File: config.mk
export PLATFORM = asap7
export DESIGN_NAME = scroll_message_display
export DESIGN_NICKNAME = d
export VERILOG_FILES = /design/src/rtl/scroll_message_display.sv
export SDC_FILE = /design/constraint.sdc
export NUM_CORES = 1
export LEC_CHECK = 0
export ABC_CLOCK_PERIOD_IN_PS = 600
export BUFFER_PORTS_ARGS = -buffer_cell BUFx2_ASAP7_75t_R
export CAP_MARGIN = 20
export CORE_ASPECT_RATIO = 1.4
export CORE_MARGIN = 0.75
export CORE_UTILIZATION = 42
export CORNER = BC
export DETAILED_ROUTE_END_ITERATION = 16
export PLACE_DENSITY = 0.73
export SYNTH_ARGS = -nofsm -noshare
export SYNTH_HDL_FRONTEND = slang
export SYNTH_SLANG_ARGS = --single-unit
File: constraint.sdc
# times in ps, capacitances in fF
create_clock -name clock -period 600 [get_ports clock]
set_input_delay 60 -clock clock [delete_from_list [all_inputs] [get_ports clock]]
set_output_delay 60 -clock clock [all_outputs]
set_load 5 [all_outputs]
File: src/rtl/scroll_message_display.sv
// Scrolling-message engine: circular message store with a NUM_DIGITS-wide window
// that advances on each divider expiry or manual step; outputs per-digit character codes.
module scroll_message_display #(
   parameter int                CLK_DIV    = 50000000,
   parameter int                NUM_DIGITS = 6,
   parameter int                MSG_LEN    = 8,
   parameter int                CHAR_W     = 2,
   parameter logic [CHAR_W-1:0] BLANK_CODE = 2'b11,
   localparam int               PTR_W      = (MSG_LEN > 1) ? $clog2(MSG_LEN) : 1
) (
   input  logic                           clock,
   input  logic                           reset,
   input  logic                           enable,
   input  logic                           dir,
   input  logic                           load,
   input  logic                           step,
   input  logic [MSG_LEN*CHAR_W-1:0]      msg_in,
   output logic [NUM_DIGITS*CHAR_W-1:0]   digits,
   output logic                           tick,
   output logic [PTR_W-1:0]               pos,
   output logic                           wrap
);

   localparam int DIV_W    = $clog2(CLK_DIV);
   localparam int SUM_W    = $clog2(MSG_LEN + NUM_DIGITS) + 1;
   localparam int REDUCE_N = (NUM_DIGITS - 1) / MSG_LEN + 1;

   logic [DIV_W-1:0]             divCount_q, divCount_d;
   logic [PTR_W-1:0]             pos_q, pos_d;
   logic [MSG_LEN*CHAR_W-1:0]    msg_q, msg_d;
   logic                         tick_q, tick_d;
   logic                         wrap_q, wrap_d;
   logic [NUM_DIGITS*CHAR_W-1:0] digits_q;
   wire  [NUM_DIGITS*CHAR_W-1:0] digits_d;
   logic                         tickCond;
   logic                         advance;

   always_ff @(posedge clock) begin
      if (reset) begin
         divCount_q <= '0;
         pos_q      <= '0;
         msg_q      <= {MSG_LEN{BLANK_CODE}};
         tick_q     <= 1'b0;
         wrap_q     <= 1'b0;
         digits_q   <= {NUM_DIGITS{BLANK_CODE}};
      end else begin
         divCount_q <= divCount_d;
         pos_q      <= pos_d;
         msg_q      <= msg_d;
         tick_q     <= tick_d;
         wrap_q     <= wrap_d;
         digits_q   <= digits_d;
      end
   end

   // Load wins over any advance; a coincident tick condition and step still move the pointer once.
   always_comb begin
      tickCond   = enable && (divCount_q == DIV_W'(CLK_DIV - 1));
      advance    = tickCond || step;
      divCount_d = divCount_q;
      pos_d      = pos_q;
      msg_d      = msg_q;
      tick_d     = 1'b0;
      wrap_d     = 1'b0;
      if (load) begin
         msg_d      = msg_in;
         pos_d      = '0;
         divCount_d = '0;
      end else begin
         tick_d = tickCond;
         if (enable) begin
            divCount_d = tickCond ? '0 : divCount_q + DIV_W'(1);
         end
         if (advance) begin
            if (!dir) begin
               if (pos_q == PTR_W'(MSG_LEN - 1)) begin
                  pos_d  = '0;
                  wrap_d = 1'b1;
               end else begin
                  pos_d = pos_q + PTR_W'(1);
               end
            end else begin
               if (pos_q == '0) begin
                  pos_d  = PTR_W'(MSG_LEN - 1);
                  wrap_d = 1'b1;
               end else begin
                  pos_d = pos_q - PTR_W'(1);
               end
            end
         end
      end
   end

   logic [CHAR_W-1:0] slot [MSG_LEN];

   for (genvar s = 0; s < MSG_LEN; s++) begin : gSlot
      assign slot[s] = msg_q[s*CHAR_W +: CHAR_W];
   end

   // Digit k shows slot (pos + NUM_DIGITS-1-k) mod MSG_LEN, reduced by repeated subtraction.
   for (genvar k = 0; k < NUM_DIGITS; k++) begin : gDigit
      logic [SUM_W-1:0]  idx;
      logic [CHAR_W-1:0] code;

      always_comb begin
         idx  = SUM_W'(pos_q) + SUM_W'(NUM_DIGITS - 1 - k);
         code = BLANK_CODE;
         for (int r = 0; r < REDUCE_N; r++) begin
            if (idx >= SUM_W'(MSG_LEN)) begin
               idx = idx - SUM_W'(MSG_LEN);
            end
         end
         for (int t = 0; t < MSG_LEN; t++) begin
            if (idx == SUM_W'(t)) begin
               code = slot[t];
            end
         end
      end

      assign digits_d[k*CHAR_W +: CHAR_W] = code;
   end

   assign digits = digits_q;
   assign tick   = tick_q;
   assign pos    = pos_q;
   assign wrap   = wrap_q;

endmodule

File: asap7_excerpts/config.mk
# Excerpt of asap7/config.mk
# A value set with ?= is a default, which the design's own settings replace.
export DONT_USE_CELLS          = *x1p*_ASAP7* *xp*_ASAP7*
export DONT_USE_CELLS          += SDF* ICG*
export MIN_ROUTING_LAYER       ?= M2
export MIN_CLK_ROUTING_LAYER   ?= M4
export MAX_ROUTING_LAYER       ?= M7
File: asap7_excerpts/tech.lef
# Excerpt of asap7/lef/asap7_tech_1x_201209.lef
LAYER M2
  TYPE ROUTING ;
  DIRECTION HORIZONTAL ;
  WIDTH 0.018 ;
  PITCH 0.045 0.036 ;
END M2
LAYER M3
  TYPE ROUTING ;
  DIRECTION VERTICAL ;
  PITCH 0.036 ;
  WIDTH 0.018 ;
END M3
LAYER M4
  TYPE ROUTING ;
  DIRECTION HORIZONTAL ;
  PITCH 0.048 ;
  WIDTH 0.024 ;
END M4
LAYER M5
  TYPE ROUTING ;
  DIRECTION VERTICAL ;
  PITCH 0.048 ;
  WIDTH 0.024 ;
END M5
LAYER M6
  TYPE ROUTING ;
  DIRECTION HORIZONTAL ;
  PITCH 0.064 ;
  WIDTH 0.032 ;
END M6
LAYER M7
  TYPE ROUTING ;
  DIRECTION VERTICAL ;
  PITCH 0.064 ;
  WIDTH 0.032 ;
  TYPE ROUTING ;
  DIRECTION VERTICAL ;
END M7
# Excerpt of asap7/lef/asap7sc7p5t_28_R_1x_220121a.lef
SITE asap7sc7p5t
  CLASS CORE ;
  SIZE 0.054 BY 0.270 ;
END asap7sc7p5t
File: asap7_excerpts/setRC.tcl
# Excerpt of asap7/setRC.tcl
# kohm/um and fF/um, for estimates until the routed wires are extracted.
set_layer_rc -layer M2 -resistance 4.62311E-02 -capacitance 1.84542E-01
set_layer_rc -layer M3 -resistance 3.63251E-02 -capacitance 1.53955E-01
set_layer_rc -layer M4 -resistance 2.03083E-02 -capacitance 1.89434E-01
set_layer_rc -layer M5 -resistance 1.93005E-02 -capacitance 1.71593E-01
set_layer_rc -layer M6 -resistance 1.18619E-02 -capacitance 1.76146E-01
set_layer_rc -layer M7 -resistance 1.25311E-02 -capacitance 1.47030E-01
set_wire_rc -signal -resistance 3.23151E-02 -capacitance 1.73323E-01
set_wire_rc -clock -resistance 5.13971E-02 -capacitance 1.44549E-01
File: asap7_excerpts/cells.lib
/* Excerpt of the cell library that the flow read, with its values unchanged. Cells: for some kinds
   of gate, the type with the most instances after synthesis of run 1. Some cells of the worst setup
   path after layout of run 1 are included. Some of that path's arcs have their delay table, in
   full. The other tables are samples, cut to their first index points. All files have the units and
   conditions of the first. Other cells, attributes and tables are omitted. */
/* asap7/lib/NLDM/asap7sc7p5t_AO_RVT_FF_nldm_211120.lib.gz */
library (asap7sc7p5t_AO_RVT_FF_nldm_211120) {
  delay_model : table_lookup;
  capacitive_load_unit (1,ff);
  leakage_power_unit : "1pW";
  time_unit : "1ps";
  voltage_unit : "1V";
  input_threshold_pct_fall : 50;
  input_threshold_pct_rise : 50;
  nom_temperature : 0;
  nom_voltage : 0.77;
  output_threshold_pct_fall : 50;
  output_threshold_pct_rise : 50;
  slew_lower_threshold_pct_fall : 10;
  slew_lower_threshold_pct_rise : 10;
  slew_upper_threshold_pct_fall : 90;
  slew_upper_threshold_pct_rise : 90;
  operating_conditions (PVT_0P77V_0C) {
    process : 1;
    temperature : 0;
    voltage : 0.77;
  }
  cell (AO21x1_ASAP7_75t_R) {
    area : 0.08748;
    leakage_power () {
      value : 82.0151;
    }
    pin (Y) {
      direction : output;
      function : "(A1 * A2) + (B)";
    }
    pin (A1) {
      direction : input;
      capacitance : 0.620008;
    }
    pin (A2) {
      direction : input;
      capacitance : 0.634173;
    }
    pin (B) {
      direction : input;
      capacitance : 0.634463;
    }
  }
}
/* asap7/lib/NLDM/asap7sc7p5t_INVBUF_RVT_FF_nldm_220122.lib.gz */
library (asap7sc7p5t_INVBUF_RVT_FF_nldm_211120) {
  lu_table_template (delay_template_7x7_x1) {
    variable_1 : input_net_transition;
    variable_2 : total_output_net_capacitance;
  }
  cell (BUFx2_ASAP7_75t_R) {
    area : 0.0729;
    pin (Y) {
      direction : output;
      function : "A";
      timing () {
        related_pin : "A";
        timing_sense : positive_unate;
        timing_type : combinational;
        cell_fall (delay_template_7x7_x1) {
          index_1 ("5, 10, 20, 40, 80, 160, 320");
          index_2 ("1.44, 2.88, 5.76, 11.52, 23.04, 46.08, 92.16");
          values ( \
            "13.3951, 15.6055, 19.421, 26.363, 39.8217, 66.6058, 120.096", \
            "15.033, 17.2451, 21.0313, 27.9712, 41.4448, 68.2199, 121.71", \
            "18.1586, 20.3794, 24.1683, 31.066, 44.5322, 71.325, 124.821", \
            "22.9131, 25.2633, 29.1814, 36.1697, 49.6531, 76.4239, 129.922", \
            "29.5341, 32.0679, 36.0939, 43.2757, 56.7233, 83.4518, 136.725", \
            "38.7051, 41.5085, 45.8997, 53.2235, 66.7106, 93.3994, 146.873", \
            "51.8613, 55.0698, 59.9474, 67.7138, 81.4166, 108.192, 161.789" \
          );
        }
      }
    }
    pin (A) {
      direction : input;
      capacitance : 0.577042;
    }
  }
  cell (INVx1_ASAP7_75t_R) {
    area : 0.04374;
    pin (Y) {
      direction : output;
      function : "!A";
      timing () {
        related_pin : "A";
        timing_sense : negative_unate;
        timing_type : combinational;
        cell_fall (delay_template_7x7_x1) {
          index_1 ("5, 10, 20, 40, 80, 160, 320");
          index_2 ("0.72, 1.44, 2.88, 5.76, 11.52, 23.04, 46.08");
          values ( \
            "4.69356, 6.37879, 9.72935, 16.3992, 29.7051, 56.2699, 109.458", \
            "5.91043, 7.93671, 11.3697, 17.9746, 31.2557, 57.8164, 110.967", \
            "7.4414, 10.1602, 14.3589, 21.2492, 34.4354, 61.0358, 114.182", \
            "9.35102, 13.0167, 18.6943, 27.2499, 40.9069, 67.4718, 120.526", \
            "11.6061, 16.525, 24.021, 35.6269, 53.035, 80.1167, 133.667", \
            "14.0438, 20.6049, 30.6629, 45.8437, 69.4384, 104.651, 159.314", \
            "15.9662, 24.7547, 38.2493, 58.9832, 90.5531, 137.12, 207.424" \
          );
        }
      }
    }
    pin (A) {
      direction : input;
      capacitance : 0.683716;
    }
  }
}
/* asap7/lib/NLDM/asap7sc7p5t_SIMPLE_RVT_FF_nldm_211120.lib.gz */
library (asap7sc7p5t_SIMPLE_RVT_FF_nldm_250407) {
  power_lut_template (power_template_7x7) {
    variable_1 : input_transition_time;
    variable_2 : total_output_net_capacitance;
  }
  cell (AND2x2_ASAP7_75t_R) {
    area : 0.08748;
    cell_leakage_power : 91.3895;
    leakage_power () {
      value : 91.3895;
    }
    pin (Y) {
      direction : output;
      function : "(A * B)";
      internal_power () {
        related_pin : "B";
        rise_power (power_template_7x7) {
          index_1 ("5, 10, 20");
          index_2 ("1.44, 2.88, 5.76");
          values ( \
            "0.577474, 0.596758, 0.615319", \
            "0.568742, 0.585598, 0.606037", \
            "0.557753, 0.568179, 0.590072" \
          );
        }
      }
    }
    pin (A) {
      direction : input;
      capacitance : 0.565527;
    }
    pin (B) {
      direction : input;
      capacitance : 0.577011;
    }
  }
}
/* asap7/lib/NLDM/asap7sc7p5t_SEQ_RVT_FF_nldm_220123.lib */
library (asap7sc7p5t_SEQ_RVT_FF_nldm_220123) {
  power_lut_template (passive_power_template_7x1) {
    variable_1 : input_transition_time;
  }
  cell (DFFHQNx1_ASAP7_75t_R) {
    area : 0.2916;
    leakage_power () {
      value : 150.698;
    }
    pin (QN) {
      direction : output;
      function : "IQN";
    }
    pin (CLK) {
      direction : input;
      capacitance : 0.52201;
      internal_power () {
        when : "(!D * !QN)";
        fall_power (passive_power_template_7x1) {
          index_1 ("5, 10");
          values ( \
            "0.729938, 0.724046" \
          );
        }
      }
    }
    pin (D) {
      direction : input;
      capacitance : 0.62135;
    }
    ff (IQN,IQNN) {
      clocked_on : "CLK";
      next_state : "!D";
    }
  }
}
# Cells and area after synthesis of run 1, for the excerpt's cell types
[synth_cell_usage]
columns = ["cell_type", "n", "area_um2"]
rows = [
  ["DFFHQNx1", 59, 17.204],
  ["AND2x2", 36, 3.149],
  ["AO21x1", 36, 3.149],
  ["INVx1", 36, 1.575],
  ["BUFx2", 27, 1.968],
  ["other types (26)", 223, 23.620],
  ["total", 417, 50.666],
]

# Slew, load and delay along the final worst setup path of run 1
# With extracted wires. A load is pins plus wire; the timer also models wire resistance, so a delay can differ from the table's value at that load.
[layout_path_start]
kind = "register to output"
launch_clk_at_ps = 44.8
[layout_path_arcs]
columns = ["cell_type", "arc", "edge_in_out", "input_wire_delay_ps", "in_slew_ps", "fanout", "output_load_fF", "cell_delay_ps", "t_out_ps"]
rows = [
  ["DFFHQNx1", "CLK to QN", "rise to rise", 0.0, 14.3, 38, 31.16, 120.2, 165.0],
  ["INVx1", "A to Y", "rise to fall", 4.4, 198.5, 21, 17.63, 90.9, 260.4],
  ["BUFx2", "A to Y", "fall to fall", 7.9, 140.3, 1, 5.22, 42.4, 310.6],
]
[layout_path_end]
t_arrival_ps = 311.2
t_required_ps = 540.0
slack_ps = 228.8

==> impl_metrics.csv, run 1 <==
group,metric,value,unit
cts,cts_sinks,59,
outcome,status,"completed",
die,chipWidth,10.8,µm
layout,stdcell_area,55.4,µm²
routing,via_per_inst,6.86,
layout,final_net_count,458,
layout,layout_commonest_cell,"DFFHQNx1",
global_routing,grt.total_usage,7.54,%
global_routing,grt_max_degree,39,
setup_path,required,540,ps
global_routing,gr-total-overflow,0,
die,chipHeight,14.5,µm
global_routing,grt_pass1_vias,3350,
place,port_buffers,38,
cts,clockBufferDepth,2,
synth,synth_area_leaders,"DFFHQNx1 34%, AND2x2 6.2%, AO21x1 6.2%",
timing,finClkSkew,2.30,ps
synth,ys_warn_count,1,
die,start_util,43.2,%
pwr,leakage,35.4,nW
cts,cts_made_buffers,9,
routing,vias,3665,
synth,syn_inst,417,
place,hpwl,676,µm
setup_path,cp.buffers_inverters,2,
synth,ys_seq_elements,59,
cts,clock-root-buffer,"BUFx4",
hold_path,hold_class,"input pin to flop",
timing,fmax,2690,MHz
die,num_io_pins,39,
routing,drc,0,
setup_path,critPathMaxFanout,38,
setup_path,path_delay_family,"buffers and inverters",
layout,nFillCells,619,
routing,initialDrtViolationCount,143,
synth,yosysTopAreaCell,"DFFHQNx1",
setup_path,critical_path_class,"flop to output pin",
setup_path,crit_path_end_kind,"output pin",
cts,postCtsSetupRepairBufs,0,
timing,fin_crit_sh,61.9,%
global_routing,grt_pass1_wl,1.52,mm
timing,final.setup.tns,0,ps
timing,rsz0062_at_grt,"no",
layout,final_cell_mix,"59 x DFFHQNx1, 40 x BUFx2, 36 x INVx1, 36 x AND2x2, 36 x AO21x1",
timing,tightest_slew,199,ps
place,dpl_cell_area,53.8,µm²
die,placementRows,47,
routing,ant_nets,0,
routing,drt_first_pass_iters,4,
layout,drive_above_1_share,32.5,%
synth,synth_nets,439,
synth,synth_seq_area_share,34.0,%
synth,syn_area,50.7,µm²
place,gp_congestion,0.623,
die,core-area,117,µm²
setup_path,startpoint_type,"flop",
setup_path,worstPathCellList,"INVx1 -> BUFx2",
setup_path,slowest_delay,120,ps
timing,min_period,371,ps
cts,cts_hold_buf,0,
pwr,power.density,5740,mW/mm²
routing,routed_wl,927,µm
timing,relSlewSlack,37.9,%
cts,tritoncts,"built",
cts,clock_latency,45,ps
timing,hold_viol,0,
setup_path,cp.arrival,311,ps
setup_path,slowest_stage,"DFFHQNx1",
routing,avgRoutedWirePerCell,1.74,µm
timing,drv_slew,0,
die,die-area,156,µm²
pwr,peakVddDrop,1.27,mV
job,max_cap_violations,0,
cts,cts_resized,0,
synth,synth_area_per_cell,0.122,µm²
layout,area.growth.synth_to_final,9.41,%
synth,synth_top_area_share,34.0,%
cts,ctsHtreeMaxLevel,3,
timing,setup_viol,0,
cts,clkTransAtPathRegs,14,ps
synth,synth.distinct_cells,31,
layout,diodes,0,
-- synth_stat cells --
library cell,n
AND4x2,1
NAND2x1,35
AO33x2,1
OAI21x1,13
AO222x2,3
AO221x1,8
AND5x1,3
AND3x1,26
OR4x1,11
NOR2x1,14
INVx1,36
OA21x2,7
XNOR2x1,1
AOI21x1,8
XNOR2x2,5
BUFx3,1
OR2x2,22
OR5x1,7
DFFHQNx1,59
AND4x1,8
AOI22x1,1
AO21x1,36
XOR2x2,10
AND2x2,36
AO22x1,3
OR3x1,19
BUFx6f,2
AOI211x1,2
OA211x2,5
AO32x1,7
BUFx2,27
-- flip-flops by register name, summed over array words and instances (netlist names) --
name / count
divCount_q: 26
msg_q: 16
digits: 12
pos: 3
tick: 1
wrap: 1
-- per-stage QoR --
step           cells  setup slack, ps  util [%]  total power, mW  hold WS (ps)
2_1_floorplan    417              387         -            0.203          45.2
3_3_place_gp     519              280      45.9            0.211          47.5
3_5_place_dp     519              276      45.9            0.211          48.1
4_1_cts          534              239      47.3            0.319          31.6
5_1_grt          534              224      47.3            0.325          30.5
6_report         534              229      47.3            0.318          32.6
-- report_power, final --
part	switching (mW)	total, mW	internal (mW)
Clock	0.0517	0.111	0.0598
Combinational	0.0228	0.0446	0.0218
Sequential	0.00786	0.162	0.154
Total	0.0823	0.318	0.236
-- final cells by class --
cell class | instances | area [µm²] | share of cell area, %
clock buffers | 14 | 1.53 | 2.76
clock inverters | 1 | 0.0729 | 0.132
inverters | 36 | 1.57 | 2.84
multi-input cells | 292 | 29.5 | 53.3
flip-flops and latches | 59 | 17.2 | 31.0
well taps | 94 | 2.74 | 4.94
repair buffers | 38 | 2.77 | 5.00
-- worst paths after layout --
path / from / to / slack, ps / depth (start not counted)
hold / removal: enable / divCount_q[0] / 33 / 2
setup reg to reg: pos[0] / digits[7] / 265 / 5
hold reg to reg: divCount_q[6] / divCount_q[6] / 49 / 1
setup / recovery: pos[0] / pos[0] / 229 / 2
-- layer usage --
layer | global-route usage, % | up-vias | routed length [µm]
M1 | - | 1485 | -
M2 | 16.5 | 1923 | 345
M3 | 14.8 | 214 | 457
M4 | 2.19 | 43 | 83
M5 | 3.21 | 0 | 42
M6 | 0 | 0 | 0
M7 | 0 | - | 0
-- cells by family (layout without fill, tap and decap cells) --
logic type             Yosys count  after routing  share of synthesized area, %
AO/OA/AOI/OAI                   94             94                          20.6
XOR/XNOR                        16             16                          5.09
buffers and inverters           66             89                          7.74
flip-flops                      59             59                          34.0
AND/OR/NAND/NOR                182            182                          32.6
(Power assumes the default switching activity.)
==> run 2, diff against run 1 <==
--- a/config.mk
+++ b/config.mk
@@ -5,7 +5,8 @@
 export SDC_FILE = /design/constraint.sdc
 export NUM_CORES = 1
 export LEC_CHECK = 0
-export ABC_CLOCK_PERIOD_IN_PS = 600
+export ABC_AREA = 1
+export ABC_CLOCK_PERIOD_IN_PS = 350
 export BUFFER_PORTS_ARGS = -buffer_cell BUFx2_ASAP7_75t_R
 export CAP_MARGIN = 20
 export CORE_ASPECT_RATIO = 1.4
==> constraint.sdc (replaced) <==
# times in ps, capacitances in fF
create_clock -name clock -period 350 [get_ports clock]
set_input_delay 35 -clock clock [delete_from_list [all_inputs] [get_ports clock]]
set_output_delay 35 -clock clock [all_outputs]
set_load 5 [all_outputs]
==> run 2 against run 1 <==
  * Sequential share of layout area is 3.0 points lower
  * Clock skew grew 0.42 ps
  * Via count is 3.8% higher
  * Synthesized cell count is 8.4% higher
  * Global-route usage up 0.26 points
  * Design area grew 11%
  * Highest routed layer unchanged
  * Combinational power up 100%
  * Hold slack got worse by 32 ps
  * Flip-flop and latch count unchanged
  * Area after synthesis increased by 8.7%
  * Clock-buffer cell count is 1 higher
==> impl_metrics.csv, run 2 <==
group,metric,value,unit
outcome,status,"completed",
routing,ant_nets,0,
cts,cts_sinks,59,
pwr,p_total,0.627,mW
synth,yosysTopAreaCell,"DFFHQNx1",
layout,area.growth.synth_to_final,11.3,%
setup_path,cp.arrival,268,ps
timing,setup_viol,0,
place,preCtsSetupSlack,113,ps
timing,fmax,4280,MHz
routing,drt_first_pass_iters,4,
cts,ctsHtreeMaxLevel,3,
timing,tightest_slew,96.5,ps
synth,synth_area_leaders,"DFFHQNx1 31%, AOI21x1 8.3%, OAI21x1 8.3%",
layout,final_net_count,502,
cts,clock_latency,46,ps
die,placementRows,49,
cts,tritoncts,"built",
layout,max_flop_register,"divCount_q",
cts,clockBufferDepth,2,
layout,final_core_util,48.0,%
timing,final.setup.tns,0,ps
setup_path,required,384,ps
synth,syn_area,55.1,µm²
routing,vias,3803,
global_routing,grt_pass1_wl,1.70,mm
layout,layout.cells.non_filler,583,
cts,cts_made_buffers,9,
timing,hold_viol,0,
layout,final_cell_mix,"67 x INVx1, 59 x DFFHQNx1, 41 x BUFx2",
die,chipHeight,15.1,µm
cts,clkTransAtPathRegs,18,ps
synth,synth_seq_area_share,31.2,%
pwr,power.density,10200,mW/mm²
place,post-place-cells,564,
die,num_io_pins,39,
synth,synth_nets,474,
timing,relSlewSlack,69.9,%
timing,finClkSkew,2.72,ps
timing,setup_ws,116,ps
synth,ys.flop_type,"DFFHQNx1",
place,gp_congestion,0.582,
cts,clock-root-buffer,"BUFx4",
hold_path,min_from,"msg_in[9]",
synth,synth.distinct_cells,35,
setup_path,critPathMaxFanout,15,
setup_path,crit_start,"pos[2]",
setup_path,crit_path_end_kind,"flop",
synth,yosysMostFrequentCell,"INVx1",
place,dpl_cell_area,58.9,µm²
job,max_cap_violations,0,
die,chipWidth,11.2,µm
layout,largest_reg_flops,26,
cts,postCtsSetupRepairBufs,0,
layout,diodes,0,
global_routing,grt.total_usage,7.80,%
routing,avgRoutedWirePerCell,1.72,µm
die,die-area,168,µm²
place,hpwl,788,µm
routing,routed_wl,1.00,mm
cts,cts_hold_buf,1,
die,core-area,128,µm²
die,start_util,43.1,%
hold_path,hold_class,"input pin to flop",
timing,hold_slack,0.705,ps
synth,ys_warn_count,1,
synth,ys_seq_elements,59,
synth,async_flop_share,0,%
global_routing,gr-total-overflow,0,
layout,layout_commonest_cell,"INVx1",
pwr,leakage,35.1,nW
setup_path,rr_startpoint,"pos[2]",
routing,drc,0,
synth,synth_top_cells_by_count,"67 x INVx1, 59 x DFFHQNx1, 39 x AOI21x1, 39 x OAI21x1, 29 x NOR2x1",
timing,min_period,234,ps
place,port_buffers,38,
synth,synth_top_area_share,31.2,%
synth,syn_inst,452,
synth,synth_area_per_cell,0.122,µm²
timing,fin_crit_sh,66.8,%
setup_path,startpoint_type,"flop",
pwr,peakVddDrop,3.71,mV
routing,via_per_inst,6.52,
global_routing,grt_pass1_vias,3742,
layout,drive_above_1_share,25.8,%
setup_path,critical_path_class,"flop to flop",
global_routing,grt_max_degree,33,
cts,cts_resized,0,
routing,initialDrtViolationCount,62,
timing,drv_slew,0,
timing,rsz0062_at_grt,"no",
layout,stdcell_area,61.3,µm²
## run 2: changes by cell type in the layout (fill, tap and decap cells not counted), moves of 8 or more
cell and delta:
OR4x1 -9, INVx1 +31, OAI21x1 +26, AOI211x1 +8, AND2x2 -14, NOR2x1 +15, NAND2x1 -9, AOI21x1 +31
OR2x2 -20, AO22x1 +8, OA21x2 +10, AO21x1 -12, OR3x1 -19, AO221x1 -8
## run 2: final timing paths
path	to	slack [ps]	cells after the start
setup / recovery	digits[4]	116	6
hold / removal	msg_q[9]	0.7	3
setup reg to reg	digits[4]	116	6
hold reg to reg	msg_q[11]	36	1
## run 2: cell type report
cell class / instances / area (µm²)
flip-flops and latches: 59 / 17.2
inverters: 71 / 3.18
clock inverters: 1 / 0.0729
fillers: 649 / 66.6
clock buffers: 15 / 2.17
multi-input cells: 297 / 32.8
repair buffers: 42 / 3.08
well taps: 98 / 2.86
## run 2: power breakdown
part           internal, mW  switching [mW]
registers             0.266          0.0134
clock network         0.159          0.0989
logic                0.0372          0.0530
total                 0.462           0.165
## run 2: worst max-delay path, cell delays in order (launching register included)
cell	delay (ps)
DFFHQNx1	63
INVx1	44
AND3x1	47
AO22x1	32
AOI211x1	12
OAI21x1	10
OAI21x1	10
## run 2: metal layers
| layer | track usage [%] | up-vias | wire length [µm] |
|---|---|---|---|
| M1 | - | 1565 | - |
| M2 | 16.4 | 2019 | 358 |
| M3 | 16.3 | 185 | 530 |
| M4 | 2.27 | 34 | 83 |
| M5 | 2.77 | 0 | 31 |
| M6 | 0 | 0 | 0 |
| M7 | 0 | - | 0 |
## run 2: logic make-up (layout without fill, tap and decap cells)
family / Yosys count / after routing / share of synthesized area [%]
buffers and inverters: 96 / 129 / 9.31
and+or+nand+nor: 148 / 148 / 27.9
xor gates and xnor gates: 3 / 3 / 0.873
AOI/OAI and AO/OA: 146 / 146 / 30.7
DFF: 59 / 59 / 31.2
==> run 3, diff against run 2 <==
--- a/config.mk
+++ b/config.mk
@@ -6,7 +6,7 @@
 export NUM_CORES = 1
 export LEC_CHECK = 0
 export ABC_AREA = 1
-export ABC_CLOCK_PERIOD_IN_PS = 350
+export ABC_CLOCK_PERIOD_IN_PS = 230
 export BUFFER_PORTS_ARGS = -buffer_cell BUFx2_ASAP7_75t_R
 export CAP_MARGIN = 20
 export CORE_ASPECT_RATIO = 1.4
==> constraint.sdc (replaced) <==
# times in ps, capacitances in fF
create_clock -name clock -period 230 [get_ports clock]
set_input_delay 23 -clock clock [delete_from_list [all_inputs] [get_ports clock]]
set_output_delay 23 -clock clock [all_outputs]
set_load 5 [all_outputs]
==> run 3 against run 2 <==
  * Fmax is 13% higher
  * Combinational power is 62% higher
  * Global-route usage is 0.12 points higher
  * Cell count is 4.1% higher
  * First-iteration DRC count is 58% higher
  * Die area stayed put
  * Register-to-register slack worse by 93 ps
  * Flip-flop and latch count stayed put
  * Worst setup slack worse by 93 ps
  * Clock power is 52% higher
  * Core utilization is 1.4 points higher
  * Hold slack better by 0.34 ps
  * Critical endpoint is now divCount_q[14]
==> impl_metrics.csv, run 3 (synthesis gave the netlist of run 2 again) <==
group,metric,value,unit
cts,cts_made_buffers,9,
cts,tritoncts,"built",
setup_path,crit_start,"divCount_q[6]",
timing,tightest_slew,98.9,ps
routing,vias,3896,
layout,final_cell_mix,"67 x INVx1, 59 x DFFHQNx1, 59 x BUFx2",
routing,via_per_inst,6.42,
setup_path,critical_path_class,"flop to flop",
layout,area.growth.synth_to_final,14.6,%
setup_path,r2r_slack,24,ps
timing,fmax,4840,MHz
setup_path,slowest_stage,"DFFHQNx1",
global_routing,grt.total_usage,7.92,%
place,port_buffers,38,
setup_path,r2r_end,"divCount_q[14]",
timing,final.setup.tns,0,ps
layout,layout_commonest_cell,"INVx1",
routing,wl_m4,62,µm
hold_path,min_path_cells,4,
setup_path,required,269,ps
cts,ctsHtreeMaxLevel,3,
pwr,peakVddDrop,3.91,mV
die,core-area,128,µm²
routing,drc,0,
layout,final_net_count,526,
setup_path,path_common_cell,"NAND2x1",
routing,ant_nets,0,
setup_path,slowest_delay,47,ps
cts,cts_hold_buf,17,
layout,largest_reg_flops,26,
setup_path,r2r_cells,8,
routing,avgRoutedWirePerCell,1.71,µm
setup_path,cp.arrival,245,ps
place,gp_congestion,0.571,
timing,fin_crit_sh,89.8,%
routing,drt_first_pass_iters,4,
cts,cts_sinks,59,
die,num_io_pins,39,
timing,rsz0062_at_grt,"no",
timing,min_period,206,ps
pwr,power.density,15200,mW/mm²
cts,clockBufferDepth,2,
layout,max_flop_register,"divCount_q",
global_routing,grt_pass1_wl,1.71,mm
layout,diodes,0,
cts,clock_latency,47,ps
cts,clkTransAtPathRegs,17,ps
die,start_util,43.1,%
die,chipWidth,11.2,µm
timing,finClkSkew,3.30,ps
setup_path,worstPathCellList,"NOR2x1 -> NAND2x1 -> NOR3x2 -> NAND3x2 -> INVx2 -> NAND2x1 -> OR2x2 -> AND3x2",
place,post-place-cells,570,
die,die-area,168,µm²
timing,setup_viol,0,
pwr,leakage,36.6,nW
job,max_cap_violations,0,
setup_path,cp.buffers_inverters,1,
setup_path,cp.depth,8,
setup_path,startpoint_type,"flop",
timing,drv_slew,0,
die,chipHeight,15.1,µm
routing,dr_wl_m3,567,µm
timing,relSlewSlack,69.1,%
layout,nFillCells,672,
cts,postCtsSetupRepairBufs,0,
routing,initialDrtViolationCount,98,
setup_path,path_delay_family,"simple AND/OR/NAND/NOR gates",
setup_path,rr_startpoint,"divCount_q[6]",
routing,routed_wl,1.04,mm
global_routing,grt_pass1_vias,3780,
hold_path,hold_class,"input pin to flop",
layout,layout.cells.non_filler,607,
timing,hold_viol,0,
outcome,status,"completed",
global_routing,gr-total-overflow,0,
setup_path,critPathMaxFanout,5,
cts,clock-root-buffer,"BUFx4",
routing,drt-m2-wl,381,µm
place,hpwl,802,µm
global_routing,grt_max_degree,33,
cts,cts_resized,0,
die,placementRows,49,
setup_path,cp-endpoint,"divCount_q[14]",
setup_path,crit_path_end_kind,"flop",
layout,drive_above_1_share,29.3,%
timing,hold_slack,1.05,ps
[run 3: cell count changes in the layout (fill, tap and decap cells not counted), sizes merged]
cell / delta
BUF: +24
[run 3: per-layer routing]
metal	track usage [%]	vias up	share of wire (%)
M7	0	-	0
M6	0	0	0
M5	2.68	0	2.7
M4	2.20	33	6.0
M3	17.0	158	55
M2	16.4	2092	37
M1	-	1613	-
[run 3: per-stage QoR]
step / power [mW] / utilization [%] / setup WS (ps) / area [µm²]
after floorplan: 0.551 / - / 32.6 / 55.1
after global placement: 0.573 / 46.4 / 27.2 / 59.4
after detailed placement: 0.575 / 46.4 / 22.2 / 59.4
after CTS: 0.963 / 49.2 / 26.0 / 62.9
after global routing: 0.985 / 49.4 / 18.1 / 63.2
final: 0.961 / 49.4 / 23.5 / 63.2
[run 3: cell type report]
type	instances	area [µm²]	share of cell area [%]
Clock buffer	15	2.17	3.44
Tap cell	98	2.86	4.52
Timing Repair Buffer	66	4.91	7.78
Multi-Input combinational cell	297	32.8	51.9
Clock inverter	1	0.0729	0.115
Inverter	71	3.18	5.03
Sequential cell	59	17.2	27.2
[run 3: how the worst min path moves through the flow]
| stage | slack, ps | start | to |
|---|---|---|---|
| final | 1 | msg_in[13] | msg_q[13] |
| after global routing | 0.5 | msg_in[1] | msg_q[1] |
| after CTS | 0.3 | msg_in[13] | msg_q[13] |
| after detailed placement | 36 | msg_q[11] | msg_q[11] |
| after global placement | 36 | msg_q[11] | msg_q[11] |
| after floorplan | 23 | enable | divCount_q[24] |
[run 3: worst reg2reg max path, stage delays in order, from the launching register on]
cell and delay, ps:
DFFHQNx1 47, NOR2x1 23, NAND2x1 24, NOR3x2 21, NAND3x2 21, INVx2 8, NAND2x1 14, OR2x2 20
AND3x2 21
[run 3: report_power, final]
part	leakage (nW)	switching, mW	internal, mW	total, mW
Sequential	8.89	0.0191	0.404	0.424
Combinational	25.8	0.0834	0.0624	0.146
Clock	1.91	0.149	0.242	0.391
